===== config.mk =====
export PLATFORM = asap7
export DESIGN_NAME = elevator_scan_ctrl_flat
export DESIGN_NICKNAME = d
export VERILOG_FILES = /design/src/rtl/elevator_scan_ctrl_if.sv /design/src/rtl/elevator_scan_ctrl.sv /design/src/flat_wrapper.sv
export SDC_FILE = /design/constraint.sdc
export NUM_CORES = 1
export LEC_CHECK = 0
export BUFFER_PORTS_ARGS = -buffer_cell BUFx4_ASAP7_75t_R
export CAP_MARGIN = 20
export CORE_ASPECT_RATIO = 1.25
export CORE_MARGIN = 2
export CORE_UTILIZATION = 45
export CORNER = TC
export DETAILED_ROUTE_END_ITERATION = 7
export PLACE_DENSITY = 0.66
export SLEW_MARGIN = 20
export SYNTH_ARGS = -nofsm -noshare
export SYNTH_HDL_FRONTEND = slang
export SYNTH_SLANG_ARGS = --single-unit

===== constraint.sdc =====
# times in ps, capacitances in fF
create_clock -name clk -period 860 [get_ports clk]
set_clock_uncertainty 20 [all_clocks]
set_input_delay 172 -clock clk [delete_from_list [all_inputs] [get_ports clk]]
set_output_delay 172 -clock clk [all_outputs]
set_load 1 [all_outputs]

===== src/rtl/elevator_scan_ctrl_if.sv =====
// rtl/elevator_scan_ctrl_if.sv - floor-call request channel between call logic and the car controller
// The controller answers a call on the same channel with an out-of-range error pulse.
interface elevator_scan_ctrl_if #(
    parameter int FLOOR_W = 4
) ();
    logic               req_valid;
    logic [FLOOR_W-1:0] req_floor;
    logic               req_err;

    modport master (
        output req_valid,
        output req_floor,
        input  req_err
    );

    modport slave (
        input  req_valid,
        input  req_floor,
        output req_err
    );
endinterface


===== src/rtl/elevator_scan_ctrl.sv =====
// rtl/elevator_scan_ctrl.sv - SCAN-order elevator controller with per-floor travel and door dwell timing
// Calls are latched into a pending bitmap; the car keeps direction while calls remain ahead.
module elevator_scan_ctrl #(
    parameter int NUM_FLOORS  = 10,
    parameter int FLOOR_W     = 4,
    parameter int MOVE_CYCLES = 4,
    parameter int DOOR_CYCLES = 8
) (
    input  logic                  clk,
    input  logic                  rst,
    elevator_scan_ctrl_if.slave   req,
    output logic [FLOOR_W-1:0]    current_floor,
    output logic                  moving,
    output logic                  direction,
    output logic                  door_open,
    output logic                  arrived,
    output logic [NUM_FLOORS-1:0] pending
);
    localparam int CNT_MAX = (MOVE_CYCLES > DOOR_CYCLES) ? MOVE_CYCLES : DOOR_CYCLES;
    localparam int CNT_W   = (CNT_MAX > 1) ? $clog2(CNT_MAX) : 1;
    localparam logic [CNT_W-1:0]   MOVE_LAST = CNT_W'(MOVE_CYCLES - 1);
    localparam logic [CNT_W-1:0]   DOOR_LAST = CNT_W'(DOOR_CYCLES - 1);
    localparam logic [FLOOR_W:0]   FLOOR_LIM = (FLOOR_W + 1)'(NUM_FLOORS);

    typedef enum logic [1:0] {
        IDLE = 2'd0,
        MOVE = 2'd1,
        DOOR = 2'd2
    } state_t;

    state_t              state;
    logic [CNT_W-1:0]    cnt;

    logic                req_in_range;
    logic                req_here;
    logic                req_latch;
    logic [FLOOR_W-1:0]  step_floor;
    logic [NUM_FLOORS-1:0] req_bit;
    logic [NUM_FLOORS-1:0] above_mask;
    logic [NUM_FLOORS-1:0] below_mask;
    logic [NUM_FLOORS-1:0] step_bit;
    logic [NUM_FLOORS-1:0] pend_req;
    logic                step_hit;
    logic                call_ahead;
    logic                call_behind;

    assign moving    = (state == MOVE);
    assign door_open = (state == DOOR);

    always_comb begin
        req_in_range = req.req_valid && ({1'b0, req.req_floor} < FLOOR_LIM);
        // A call for the floor the car is standing at reopens/holds the door instead of latching.
        req_here     = req_in_range && (req.req_floor == current_floor) && (state != MOVE);
        req_latch    = req_in_range && !req_here;
        step_floor   = direction ? (current_floor + 1'b1) : (current_floor - 1'b1);
        req_bit      = '0;
        above_mask   = '0;
        below_mask   = '0;
        step_bit     = '0;
        for (int i = 0; i < NUM_FLOORS; i++) begin
            req_bit[i]    = req_latch && (req.req_floor == FLOOR_W'(i));
            above_mask[i] = (FLOOR_W'(i) > current_floor);
            below_mask[i] = (FLOOR_W'(i) < current_floor);
            step_bit[i]   = (step_floor == FLOOR_W'(i));
        end
        pend_req    = pending | req_bit;
        step_hit    = |(pend_req & step_bit);
        call_ahead  = direction ? |(pending & above_mask) : |(pending & below_mask);
        call_behind = direction ? |(pending & below_mask) : |(pending & above_mask);
    end

    always_ff @(posedge clk) begin
        if (rst) begin
            state         <= IDLE;
            cnt           <= '0;
            current_floor <= '0;
            direction     <= 1'b1;
            pending       <= '0;
            arrived       <= 1'b0;
            req.req_err   <= 1'b0;
        end else begin
            req.req_err <= req.req_valid && !req_in_range;
            arrived     <= 1'b0;
            pending     <= pend_req;
            case (state)
                IDLE: begin
                    if (req_here) begin
                        state <= DOOR;
                        cnt   <= '0;
                    end else if (call_ahead || call_behind) begin
                        direction <= call_ahead ? direction : ~direction;
                        state     <= MOVE;
                        cnt       <= '0;
                    end
                end
                MOVE: begin
                    if (cnt == MOVE_LAST) begin
                        cnt           <= '0;
                        current_floor <= step_floor;
                        // Stop on a latched call or one arriving on the very edge we reach the floor.
                        if (step_hit) begin
                            pending <= pend_req & ~step_bit;
                            arrived <= 1'b1;
                            state   <= DOOR;
                        end
                    end else begin
                        cnt <= cnt + 1'b1;
                    end
                end
                DOOR: begin
                    if (req_here) begin
                        cnt <= '0;
                    end else if (cnt == DOOR_LAST) begin
                        cnt <= '0;
                        if (call_ahead) begin
                            state <= MOVE;
                        end else if (call_behind) begin
                            direction <= ~direction;
                            state     <= MOVE;
                        end else begin
                            state <= IDLE;
                        end
                    end else begin
                        cnt <= cnt + 1'b1;
                    end
                end
                default: state <= IDLE;
            endcase
        end
    end
endmodule

===== src/flat_wrapper.sv =====
// flat-port wrapper written by rule: the top's interface ports become plain ports
module elevator_scan_ctrl_flat 
#(
    parameter int NUM_FLOORS  = 10,
    parameter int FLOOR_W     = 4,
    parameter int MOVE_CYCLES = 4,
    parameter int DOOR_CYCLES = 8
)
  (clk, rst, current_floor, moving, direction, door_open, arrived, pending, req_req_valid, req_req_floor, req_req_err);
  elevator_scan_ctrl_if #(.FLOOR_W(FLOOR_W)) req_i ();
  input  logic clk;
  input  logic rst;
  output logic [FLOOR_W-1:0] current_floor;
  output logic moving;
  output logic direction;
  output logic door_open;
  output logic arrived;
  output logic [NUM_FLOORS-1:0] pending;
  input wire logic [$bits(req_i.req_valid)-1:0] req_req_valid;
  input wire logic [$bits(req_i.req_floor)-1:0] req_req_floor;
  output wire logic [$bits(req_i.req_err)-1:0] req_req_err;
  assign req_i.req_valid = req_req_valid;
  assign req_i.req_floor = req_req_floor;
  assign req_req_err = req_i.req_err;
  elevator_scan_ctrl #(.NUM_FLOORS(NUM_FLOORS), .FLOOR_W(FLOOR_W), .MOVE_CYCLES(MOVE_CYCLES), .DOOR_CYCLES(DOOR_CYCLES)) u_core (.clk(clk), .rst(rst), .req(req_i), .current_floor(current_floor), .moving(moving), .direction(direction), .door_open(door_open), .arrived(arrived), .pending(pending));
endmodule

==> results list, run 1 <==
- Via total after detailed routing: 2318
* Instance area at placement: 31.9 um2
- Clock-pin slew reported for the worst setup and hold paths after clock tree synthesis: 39 ps
* Final setup violating endpoints: 0
- Summed over all layers, the routed wires come to 640 um.
- The initial utilization of the core area, before any placement, comes to 0.472.
- Number of global-route vias before repair: 2082
* Synthesized Nets: 261
* Arrival time of data at the critical path endpoint: 277 ps
* Buf+Inv Stages, Crit Path: 3
- STA classifies the critical path endpoint as a primary output.
- Design Power: 0.0838 mW
- Result of the run: finished clean
- Timing would allow up to 2130 MHz.
* Post-synth top flop: DFFHQNx1_ASAP7_75t_R
* Flop2flop setup slack: 408 ps
* Clock Latency Late Sink: 49 ps
- The number of antenna diodes in the final layout is 0.
* Maximum fanout count along the critical path: 11
- In this run the number of H-tree levels came out at 1.
- Max-cap violation count: 0
- In this run the worst hold path is classified as reg -> reg.
- DR WL M4: 51 um
* Total congestion overflow: 0
- Gates resized during post-CTS repair numbered 0.
* Max-slew violation count: 0
* Dominant delay contributor by cell family on the critical path: flip-flops
- Yosys warnings: 1
- Of the post-synthesis cell area, the dominant cell type holds 0.221.
* Row count: 32
- Leading cell types by total area after synthesis: DFFHQNx1_ASAP7_75t_R (22%), OA21x2_ASAP7_75t_R (7.0%), NAND2x1_ASAP7_75t_R (5.7%)
- In this run, the number of DRC markers left after iteration 0 of detailed routing was 82.
- CP Launch Type: flop
- Fill cells: 354
* Slew at the pin with the worst max-slew slack: 170 ps
* Power per standard cell area: 2600 nW/um2
* Most repeated library cell on the critical path: INVx1_ASAP7_75t_R
- Unrepaired setup endpoints after global routing: no
* Post-DR vias/cell: 7.02
- Dividing the final minimum period by the clock period gives 0.546.
- On the worst path, the slowest cell contributes a delay of 96 ps.
- Entering global routing, the biggest net connects 22 pins.
- Final routed DRC violation total: 0
- Counting the buffers created by CTS gives 3.
- The floorplan step defined a die boundary enclosing 145 um2.
- Worst vdd rail ir drop: 0.000701 V
* Average detailed-routed wire length per instance: 1.94 um
- The finished layout holds 330 standard cells, fillers aside.
- Post-CTS Hold Fix Bufs: 0
- Max-Slew Margin vs Limit: 0.468
- Share of synthesized area occupied by flip-flops and latches: 0.221
- For this run, the total global-route usage over all layers was measured as 0.0540.
- Syn avg cell area: 0.114 um2
* Fraction of layout instances using a drive strength above 1: 0.301
* Post-Place Cells: 326
* Number of hold violations in the final report: 0
- The die is 13.0 um tall.
* Clock period minus worst slack: 469 ps
* Worst setup path class: reg -> out
- At the worst endpoint, the required time is 668 ps.
- Cell-by-cell trace of the critical path: INVx1 -> NAND2x1 -> INVx1 -> BUFx4
- For this block, wires on M2 add up to 238 um.
- The first global-routing pass estimated 1030 um of wire.
- Summing all non-filler instances in the final layout gives an area of 32.2 um2.
- The slowest stage of the critical path is the DFFHQNx1_ASAP7_75t_R cell.
- The synthesized netlist occupies a cell area of 29.1 um2.
* Number of nets with antenna violations after routing: 0
- For this design, the sink count on the clock tree is 22.
- Distinct cell type count after synthesis: 34
* DR pass1 iterations: 4
* Sum of negative setup slack: 0 ps
* M3 wirelength from detailed routing: 335 um
- The analysis attributes to cell leakage a power of 31.5 nW.
- Final Hold Slack: 52.0 ps
- Synthesis produced a netlist whose cell count is 254.
- Setup bufs post-CTS: 0
- Leading area contributor after synthesis: DFFHQNx1_ASAP7_75t_R
- Number of storage elements in the synthesis netlist: 22
* Last weighted congestion value of the routability-driven placer: 0.555
- During I/O placement, the number of pins put on the boundary was 26.
- In this run the deepest clock path goes through 2 buffers.
* Dpl hpwl: 513 um
* X dimension of the die: 11.2 um
- The count of buffers added on input and output ports is 25.
- TritonCTS built the clock tree.
- Ys async rst share: 0
- Library cell used as clock root buffer: BUFx2_ASAP7_75t_R
* Syn-to-layout area delta: 10.7%
* Final #Nets: 274
- Placeable Area: 61.6 um2
## area by class of cell
cell class                      instances  area [um2]  share of cell area
Multi-Input combinational cell        179        19.4               0.604
Sequential cell                        22        6.42               0.199
Timing Repair Buffer                   25        2.55              0.0793
Tap cell                               64        1.87              0.0580
Inverter                               36        1.57              0.0489
Clock buffer                            4       0.335              0.0104
## through the flow
stage | worst slack [ps] | utilization
2_1_floorplan | 386 | -
3_3_place_gp | 348 | 0.517
3_5_place_dp | 347 | 0.517
4_1_cts | 388 | 0.523
5_1_grt | 375 | 0.523
6_report | 391 | 0.523
## cell usage in the layout, fill, tap and decap left out, types with 2 or more instances in the layout
cell type             count
INVx1_ASAP7_75t_R        36
MAJx2_ASAP7_75t_R         2
OR2x2_ASAP7_75t_R         4
DFFHQNx1_ASAP7_75t_R     22
AO221x1_ASAP7_75t_R       6
BUFx4_ASAP7_75t_R        25
OR5x1_ASAP7_75t_R         2
XNOR2x2_ASAP7_75t_R       4
XOR2x1_ASAP7_75t_R        2
NOR2x1_ASAP7_75t_R       11
AO21x1_ASAP7_75t_R       17
AOI221x1_ASAP7_75t_R      2
AND5x1_ASAP7_75t_R        3
OR3x1_ASAP7_75t_R        14
OA21x2_ASAP7_75t_R       20
XOR2x2_ASAP7_75t_R        3
AOI211x1_ASAP7_75t_R      5
NOR3x1_ASAP7_75t_R        3
OR4x1_ASAP7_75t_R        12
OA33x2_ASAP7_75t_R        3
AO22x1_ASAP7_75t_R        2
AND3x1_ASAP7_75t_R       12
BUFx2_ASAP7_75t_R         3
NAND2x1_ASAP7_75t_R      19
OAI21x1_ASAP7_75t_R       6
AND2x2_ASAP7_75t_R        8
AND4x1_ASAP7_75t_R        6
AOI21x1_ASAP7_75t_R       4
OA211x2_ASAP7_75t_R       5
## path summary, 6_finish.rpt
kind,start,end,cells after the start
worst max-delay path,u_core.state[0],moving,4
worst min-delay path,u_core.pending[8],u_core.pending[8],2
worst max register to register,u_core.current_floor[0],u_core.state[0],8
worst min register to register,u_core.pending[8],u_core.pending[8],2
## layer usage
layer / global-route usage / vias to the layer above / part of all wire
M1: - / 928 / -
M6: 0 / 0 / 0
M4: 0.0117 / 24 / 0.080
M2: 0.119 / 1227 / 0.37
M7: 0 / - / 0
M5: 0.00996 / 0 / 0.023
M3: 0.118 / 139 / 0.52
## cell families after synthesis
group           count (synthesis)  synth area share
compound gates                 74             0.305
buf+inv                        53             0.110
flops                          22             0.221
simple gates                   94             0.304
xor+xnor                        9            0.0507
fa+ha+maj                       2           0.00903
## registers in the layout, summed over array words and instances (netlist names)
register,count
u_core.pending,10
u_core.current_floor,4
u_core.cnt,3
u_core.state,2
u_core.arrived,1
u_core.direction,1
u_core.req.req_err,1
## where the power goes
part	internal, mW	switching, mW	total [mW]	leakage, nW
Clock	0.00573	0.00958	0.0153	0.341
Combinational	0.0156	0.0148	0.0305	26.3
Sequential	0.0333	0.00468	0.0380	4.84
## worst reg2reg max path: cells and delay by family, from the launching register on
family	cells	stage delay (ps)
AO/OA/AOI/OAI	2	53
XOR/XNOR	1	59
flip-flops	1	122
AND/OR/NAND/NOR	5	186
## cell usage after synthesis (8+ instances only)
library cell and n:
OR4x1_ASAP7_75t_R 12, NAND2x1_ASAP7_75t_R 19, BUFx2_ASAP7_75t_R 10, NOR2x1_ASAP7_75t_R 11
AND3x1_ASAP7_75t_R 12, OR3x1_ASAP7_75t_R 14, INVx1_ASAP7_75t_R 36, AO21x1_ASAP7_75t_R 17
AND2x2_ASAP7_75t_R 8, DFFHQNx1_ASAP7_75t_R 22, OA21x2_ASAP7_75t_R 20
Power figures use the tool's default switching activity.
==> inputs of run 2 (changes only) <==
==> constraint.sdc (replaced) <==
# times in ps, capacitances in fF
create_clock -name clk -period 480 [get_ports clk]
set_clock_uncertainty 20 [all_clocks]
set_input_delay 96 -clock clk [delete_from_list [all_inputs] [get_ports clk]]
set_output_delay 96 -clock clk [all_outputs]
set_load 1 [all_outputs]
==> run 2 against run 1 <==
Routed wire length up 2.7%. Cell count up 1.8%. Combinational power up 89%. Via count up 3.4%. First-iteration DRC count up 30%. Worst hold slack better by 1.5 ps. Total power up 80%. Setup slack worse by 330 ps. Sequential power up 73%. Register-to-register slack worse by 350 ps. Sequential share of layout area down 0.32 points. Global-route usage up 0.19 points. Largest cell class unchanged. Largest power group unchanged. Highest routed layer unchanged.
==> results list, run 2 (same netlist as run 1, synthesis figures left out) <==
- Result of the run: finished clean
- Flip-flop count of the largest register, all copies and words added: 10
- Register bank with the most flops: u_core.pending
- The count of buffers added on input and output ports is 25.
* Setup slack after placement: 42.8 ps
- Once detail routing completed, the nets flagged for antenna violations numbered 0.
- Class of the tightest hold or removal check: in -> reg
* DR pass1 iterations: 4
- Measured along the y axis, the die boundary spans 13.0 um.
- In this run the worst setup path begins at u_core.current_floor[1].
- Syn-to-layout area delta: 12.5%
* Deepest clock path buffer count: 2
- Reg-to-reg startpoint: u_core.current_floor[1]
- The critical path is of the reg -> reg type.
* Clock Latency Late Sink: 50 ps
- Last weighted congestion value of the routability-driven placer: 0.555
* Dpl hpwl: 533 um
* R2r endpoint: u_core.state[0]
- Setup crit end: u_core.state[0]
- The top cell types in the final layout, fill and taps aside, are INVx1_ASAP7_75t_R (36), BUFx4_ASAP7_75t_R (25), DFFHQNx1_ASAP7_75t_R (22).
* Most common library cell in the layout ignoring fill and taps: INVx1_ASAP7_75t_R
- The tree is rooted in a BUFx2_ASAP7_75t_R.
- Total congestion overflow: 0
- Unrepaired setup endpoints after global routing: no
* Pin count of the biggest net entering global routing: 17
* Final routed DRC violation total: 0
- The core region is 61.6 um2.
* Number of gates resized after cts: 0
* Clock net sink count: 22
* Cell depth of the worst flop-to-flop path: 9
- For this run, the top clock speed supported by timing is 2380 MHz.
* Count of boundary I/O pins: 26
- Sum of negative setup slack: 0 ps
- The first global-routing pass estimated 1060 um of wire.
* Post-route clock period utilization: 0.875
- In this run, the number of DRC markers left after iteration 0 of detailed routing was 107.
* Number of hold violations in the final report: 0
- Post-layout worst setup margin: 59.9 ps
- The die is 11.2 um wide.
* Maximum fanout count along the critical path: 12
- Dividing the detail-routed via count by the number of cells gives 7.13.
- Data required time of the worst path: 500 ps
- Final wirelength: 657 um
- Number of buffers created by CTS: 3
- Leading registers by flop count: u_core.pending (10), u_core.current_floor (4), u_core.cnt (3)
* Final #Nets: 280
* Power per standard cell area: 4620 nW/um2
- Across the VDD grid, the largest voltage drop is 0.00114 V.
- The worst setup path is launched from a flop.
- The floorplan step defined a die boundary enclosing 145 um2.
* Average detailed-routed wire length per instance: 1.96 um
- At the worst endpoint, the arrival time is 440 ps.
- Max-cap violation count: 0
- Slew at the pin with the worst max-slew slack: 114 ps
- Post-CTS Hold Fix Bufs: 0
- CTS built an H-tree with a depth of 1.
- After clock tree synthesis, the clock-pin slew on the worst setup and hold paths is 40 ps.
- Across all register-to-register paths, the minimum setup slack is 60 ps.
- Number of global-route vias before repair: 2195
- Total routing resource utilization after global routing: 0.0559
- In this run the core area contains 32 standard-cell rows.
* Clock tree from TritonCTS: built
- Antenna cells: 0
- The routed layout has 2397 vias.
- Clock period minus worst slack: 420 ps
- The number of max-slew violations in the final report came to 0.
- For this configuration, the core starts out at a cell density of 0.472.
- CP endpoint kind: flop
* Max-Slew Margin vs Limit: 0.645
- Of the cells placed in the final design, the portion with a size suffix greater than 1 is 0.316.
* Final setup violating endpoints: 0
* Pleak: 32.7 nW
- Setup bufs post-CTS: 0
[run 2: cell count changes in the layout (fill, tap and decap cells not counted), sizes merged]
cell and change:
BUF +6
[run 2: through the flow]
step	hold WS, ps	total power, mW	utilization	area, um2	instances
floorplan	50.0	0.117	-	29.1	254
CTS	51.2	0.152	0.531	32.7	336
global placement	54.4	0.126	0.526	32.4	332
finish	53.5	0.151	0.531	32.7	336
detailed placement	54.9	0.126	0.526	32.4	332
global route	50.7	0.157	0.531	32.7	336
[run 2: worst min-delay path by stage]
stage,startpoint,end,slack (ps),depth (start not counted)
after global placement,u_core.pending[8],u_core.pending[8],54,2
after CTS,rst,u_core.cnt[0],51,2
after floorplan,u_core.pending[8],u_core.pending[8],50,2
final,rst,u_core.cnt[0],54,2
after global routing,rst,u_core.cnt[0],51,2
after detailed placement,u_core.pending[8],u_core.pending[8],55,2
[run 2: where the power goes]
| group | switching (mW) | total, mW | internal [mW] |
|---|---|---|---|
| registers | 0.00619 | 0.0659 | 0.0597 |
| logic | 0.0290 | 0.0577 | 0.0287 |
| clock network | 0.0174 | 0.0276 | 0.0103 |
| total | 0.0526 | 0.151 | 0.0986 |
[run 2: metal layers]
metal  track usage  wire length [um]  vias up
M1               -                 -      939
M2           0.114               234     1279
M3           0.126               346      154
M4          0.0133                54       25
M5          0.0154                22        0
M6               0                 0        0
M7               0                 0        -
[run 2: worst max-delay path, stage by stage, from the launching register on]
cell                  delay, ps
DFFHQNx1_ASAP7_75t_R        101
BUFx3_ASAP7_75t_R            45
AO21x1_ASAP7_75t_R           26
AO221x1_ASAP7_75t_R          31
OR3x1_ASAP7_75t_R            31
AOI22x1_ASAP7_75t_R          31
AND4x1_ASAP7_75t_R           46
OA21x2_ASAP7_75t_R           27
OR3x1_ASAP7_75t_R            19
OA211x2_ASAP7_75t_R          27
[run 2: area by class of cell]
type | count | area, um2
repair buffers | 31 | 3.08
flip-flops and latches | 22 | 6.42
inverters | 36 | 1.57
well taps | 64 | 1.87
clock buffers | 4 | 0.335
multi-input cells | 179 | 19.4
fillers | 369 | 28.9
==> inputs of run 3 (changes only) <==
--- a/config.mk
+++ b/config.mk
@@ -13,6 +13,7 @@
 export CORNER = TC
 export DETAILED_ROUTE_END_ITERATION = 7
 export PLACE_DENSITY = 0.66
+export RECOVER_POWER = 100
 export SLEW_MARGIN = 20
 export SYNTH_ARGS = -nofsm -noshare
 export SYNTH_HDL_FRONTEND = slang
==> run 3 against run 2 <==
Sequential cell count unchanged. Critical endpoint unchanged. Worst hold slack about the same. Setup slack got worse by 5.9 ps. Non-clock buffer count stayed put. Critical path depth unchanged.
==> results list, run 3 (same netlist as run 1, synthesis figures left out) <==
- Number of gates resized after cts: 0
* Fraction of layout instances using a drive strength above 1: 0.316
- The floorplan step defined a die boundary enclosing 145 um2.
* Clock Latency Late Sink: 50 ps
* Power per standard cell area: 4620 nW/um2
- For this run, the top clock speed supported by timing is 2350 MHz.
- Library cell used as clock root buffer: BUFx2_ASAP7_75t_R
- Critical Path Max Stage Delay: 101 ps
- The first global-routing pass estimated 1060 um of wire.
- Total routing resource utilization after global routing: 0.0559
- From synthesis to final layout, the design area changed by 12.3%.
- In the final layout, the registers with the most flip-flops are u_core.pending (10), u_core.current_floor (4), u_core.cnt (3).
- Max-cap violation count: 0
- CP endpoint kind: flop
- Antenna cells: 0
- Average detailed-routed wire length per instance: 1.96 um
- The filler cells instantiated in the layout total 370.
- For this configuration, the core starts out at a cell density of 0.472.
- Number of levels in the clock H-tree: 1
- Max-slew violation count: 0
- In this run, CTS created clock tree buffers numbering 3.
* Most repeated library cell on the critical path: OR3x1_ASAP7_75t_R
- Flip-flop count of the largest register, all copies and words added: 10
- Row generation in the floorplan step produced 32 rows.
- Last weighted congestion value of the routability-driven placer: 0.555
- Cell-by-cell trace of the critical path: BUFx2 -> AO21x1 -> AO221x1 -> OR3x1 -> AOI22x1 -> AND4x1 -> OA21x2 -> OR3x1 -> OA211x2
* Post-DR vias/cell: 7.15
- In the final design database the tool counted 280 nets.
* Worst vdd rail ir drop: 0.00110 V
* CP max stage cell: DFFHQNx1_ASAP7_75t_R
- Cell depth of the worst flop-to-flop path: 9
- Placeable Area: 61.6 um2
* Pleak: 32.4 nW
- Number of hold violations in the final report: 0
* Worst setup path class: reg -> reg
* Clock net sink count: 22
- Number of cells on the critical path: 9
* Design Power: 0.151 mW
- Clock period minus worst slack: 426 ps
* Max-Slew Margin vs Limit: 0.647
- Result of the run: finished clean
- Setup crit end: u_core.state[0]
* Class of the tightest hold or removal check: in -> reg
- Post-route clock period utilization: 0.888
- For the final routed database, the setup TNS stands at 0 ps.
* Clock-pin slew reported for the worst setup and hold paths after clock tree synthesis: 40 ps
- The routed design has 657 um of wire.
* Most used routing layer in global routing: M3
- Most common library cell in the layout ignoring fill and taps: INVx1_ASAP7_75t_R
* Final routed DRC violation total: 0
- Grouping stages by cell kind, the critical path spends the most delay in compound AO/OA/AOI/OAI gates.
- Pin count of the biggest net entering global routing: 17
- The number of buffers and inverters on the critical path is 1.
- Along the worst hold path, the cell count comes to 2.
- Setup repair after global routing left no endpoint under its margin.
- M2 global-route usage: 0.114
- Flop2flop setup slack: 54 ps
- Pin placement for this block handled 26 I/O pins.
- The detail route stage leaves a number of antenna-violating nets equal to 0.
- Maximum fanout count along the critical path: 12
- The number of global-route vias before repair was 2195.
- Top library cells by usage in the layout, fill and taps aside: INVx1_ASAP7_75t_R (36), BUFx4_ASAP7_75t_R (25), DFFHQNx1_ASAP7_75t_R (22)
* Clock tree from TritonCTS: built
- Arrival time of data at the critical path endpoint: 446 ps
- In this run, placement finished with an instance count of 332.
- Number of port buffers: 25
- Die height: 13.0 um
- Worst setup path startpoint: u_core.current_floor[1]
- Register bank with the most flops: u_core.pending
- Final setup violating endpoints: 0
- Reg-to-reg startpoint: u_core.current_floor[1]
* CP Launch Type: flop
- Grt M3 use: 0.126
* Number of design-rule violations left by the first detailed-router iteration: 107
- Detailed placement finished with a half-perimeter wire length of 533 um.
- Global-route track usage on M4: 0.0133
* Deepest clock path buffer count: 2
* DR pass1 iterations: 4
* Post-CTS Hold Fix Bufs: 0
- Total congestion overflow: 0
- For the pin with the worst max-slew slack, the measured transition is 113 ps.
* X dimension of the die: 11.2 um
- For this run, the number of standard cells in the final layout without fillers is 336.
* Data required time of the worst path: 500 ps
* R2r endpoint: u_core.state[0]
- Via total after detailed routing: 2403
- Setup bufs post-CTS: 0
==> run 3: cell types whose count changed in the layout (fill, tap and decap cells not counted) <==
cell	previous run	this run
BUFx2_ASAP7_75t_R	3	7
BUFx3_ASAP7_75t_R	6	2
==> run 3: layout make-up <==
class	count	area, um2	share of cell area
Timing Repair Buffer	31	3.02	0.0924
Sequential cell	22	6.42	0.196
Clock buffer	4	0.335	0.0103
Tap cell	64	1.87	0.0571
Multi-Input combinational cell	179	19.4	0.596
Inverter	36	1.57	0.0482
==> run 3: through the flow <==
stage | area [um2] | setup slack (ps) | hold slack [ps] | utilization
floorplan | 29.1 | 82.3 | 50.0 | -
global placement | 32.4 | 44.4 | 54.4 | 0.526
detailed placement | 32.4 | 42.8 | 54.9 | 0.526
CTS | 32.7 | 61.4 | 51.2 | 0.531
global route | 32.7 | 43.0 | 50.7 | 0.530
finish | 32.7 | 54.0 | 53.5 | 0.530
==> run 3: metal layers <==
metal / wire length (um) / vias up
M7: 0 / -
M6: 0 / 0
M5: 22 / 0
M4: 55 / 25
M3: 346 / 157
M2: 233 / 1282
M1: - / 939
==> run 3: worst min path at each step <==
stage                 startpoint           endpoint  slack (ps)
6_report                     rst      u_core.cnt[0]          54
5_1_grt                      rst      u_core.cnt[0]          51
4_1_cts                      rst      u_core.cnt[0]          51
3_5_place_dp   u_core.pending[8]  u_core.pending[8]          55
3_3_place_gp   u_core.pending[8]  u_core.pending[8]          54
2_1_floorplan  u_core.pending[8]  u_core.pending[8]          50
==> run 3: power by group <==
part	internal, mW	leakage [nW]	switching, mW	total (mW)
clock	0.0103	0.341	0.0174	0.0277
sequential	0.0597	4.84	0.00617	0.0659
combinational	0.0284	27.2	0.0290	0.0575
total	0.0984	32.4	0.0526	0.151
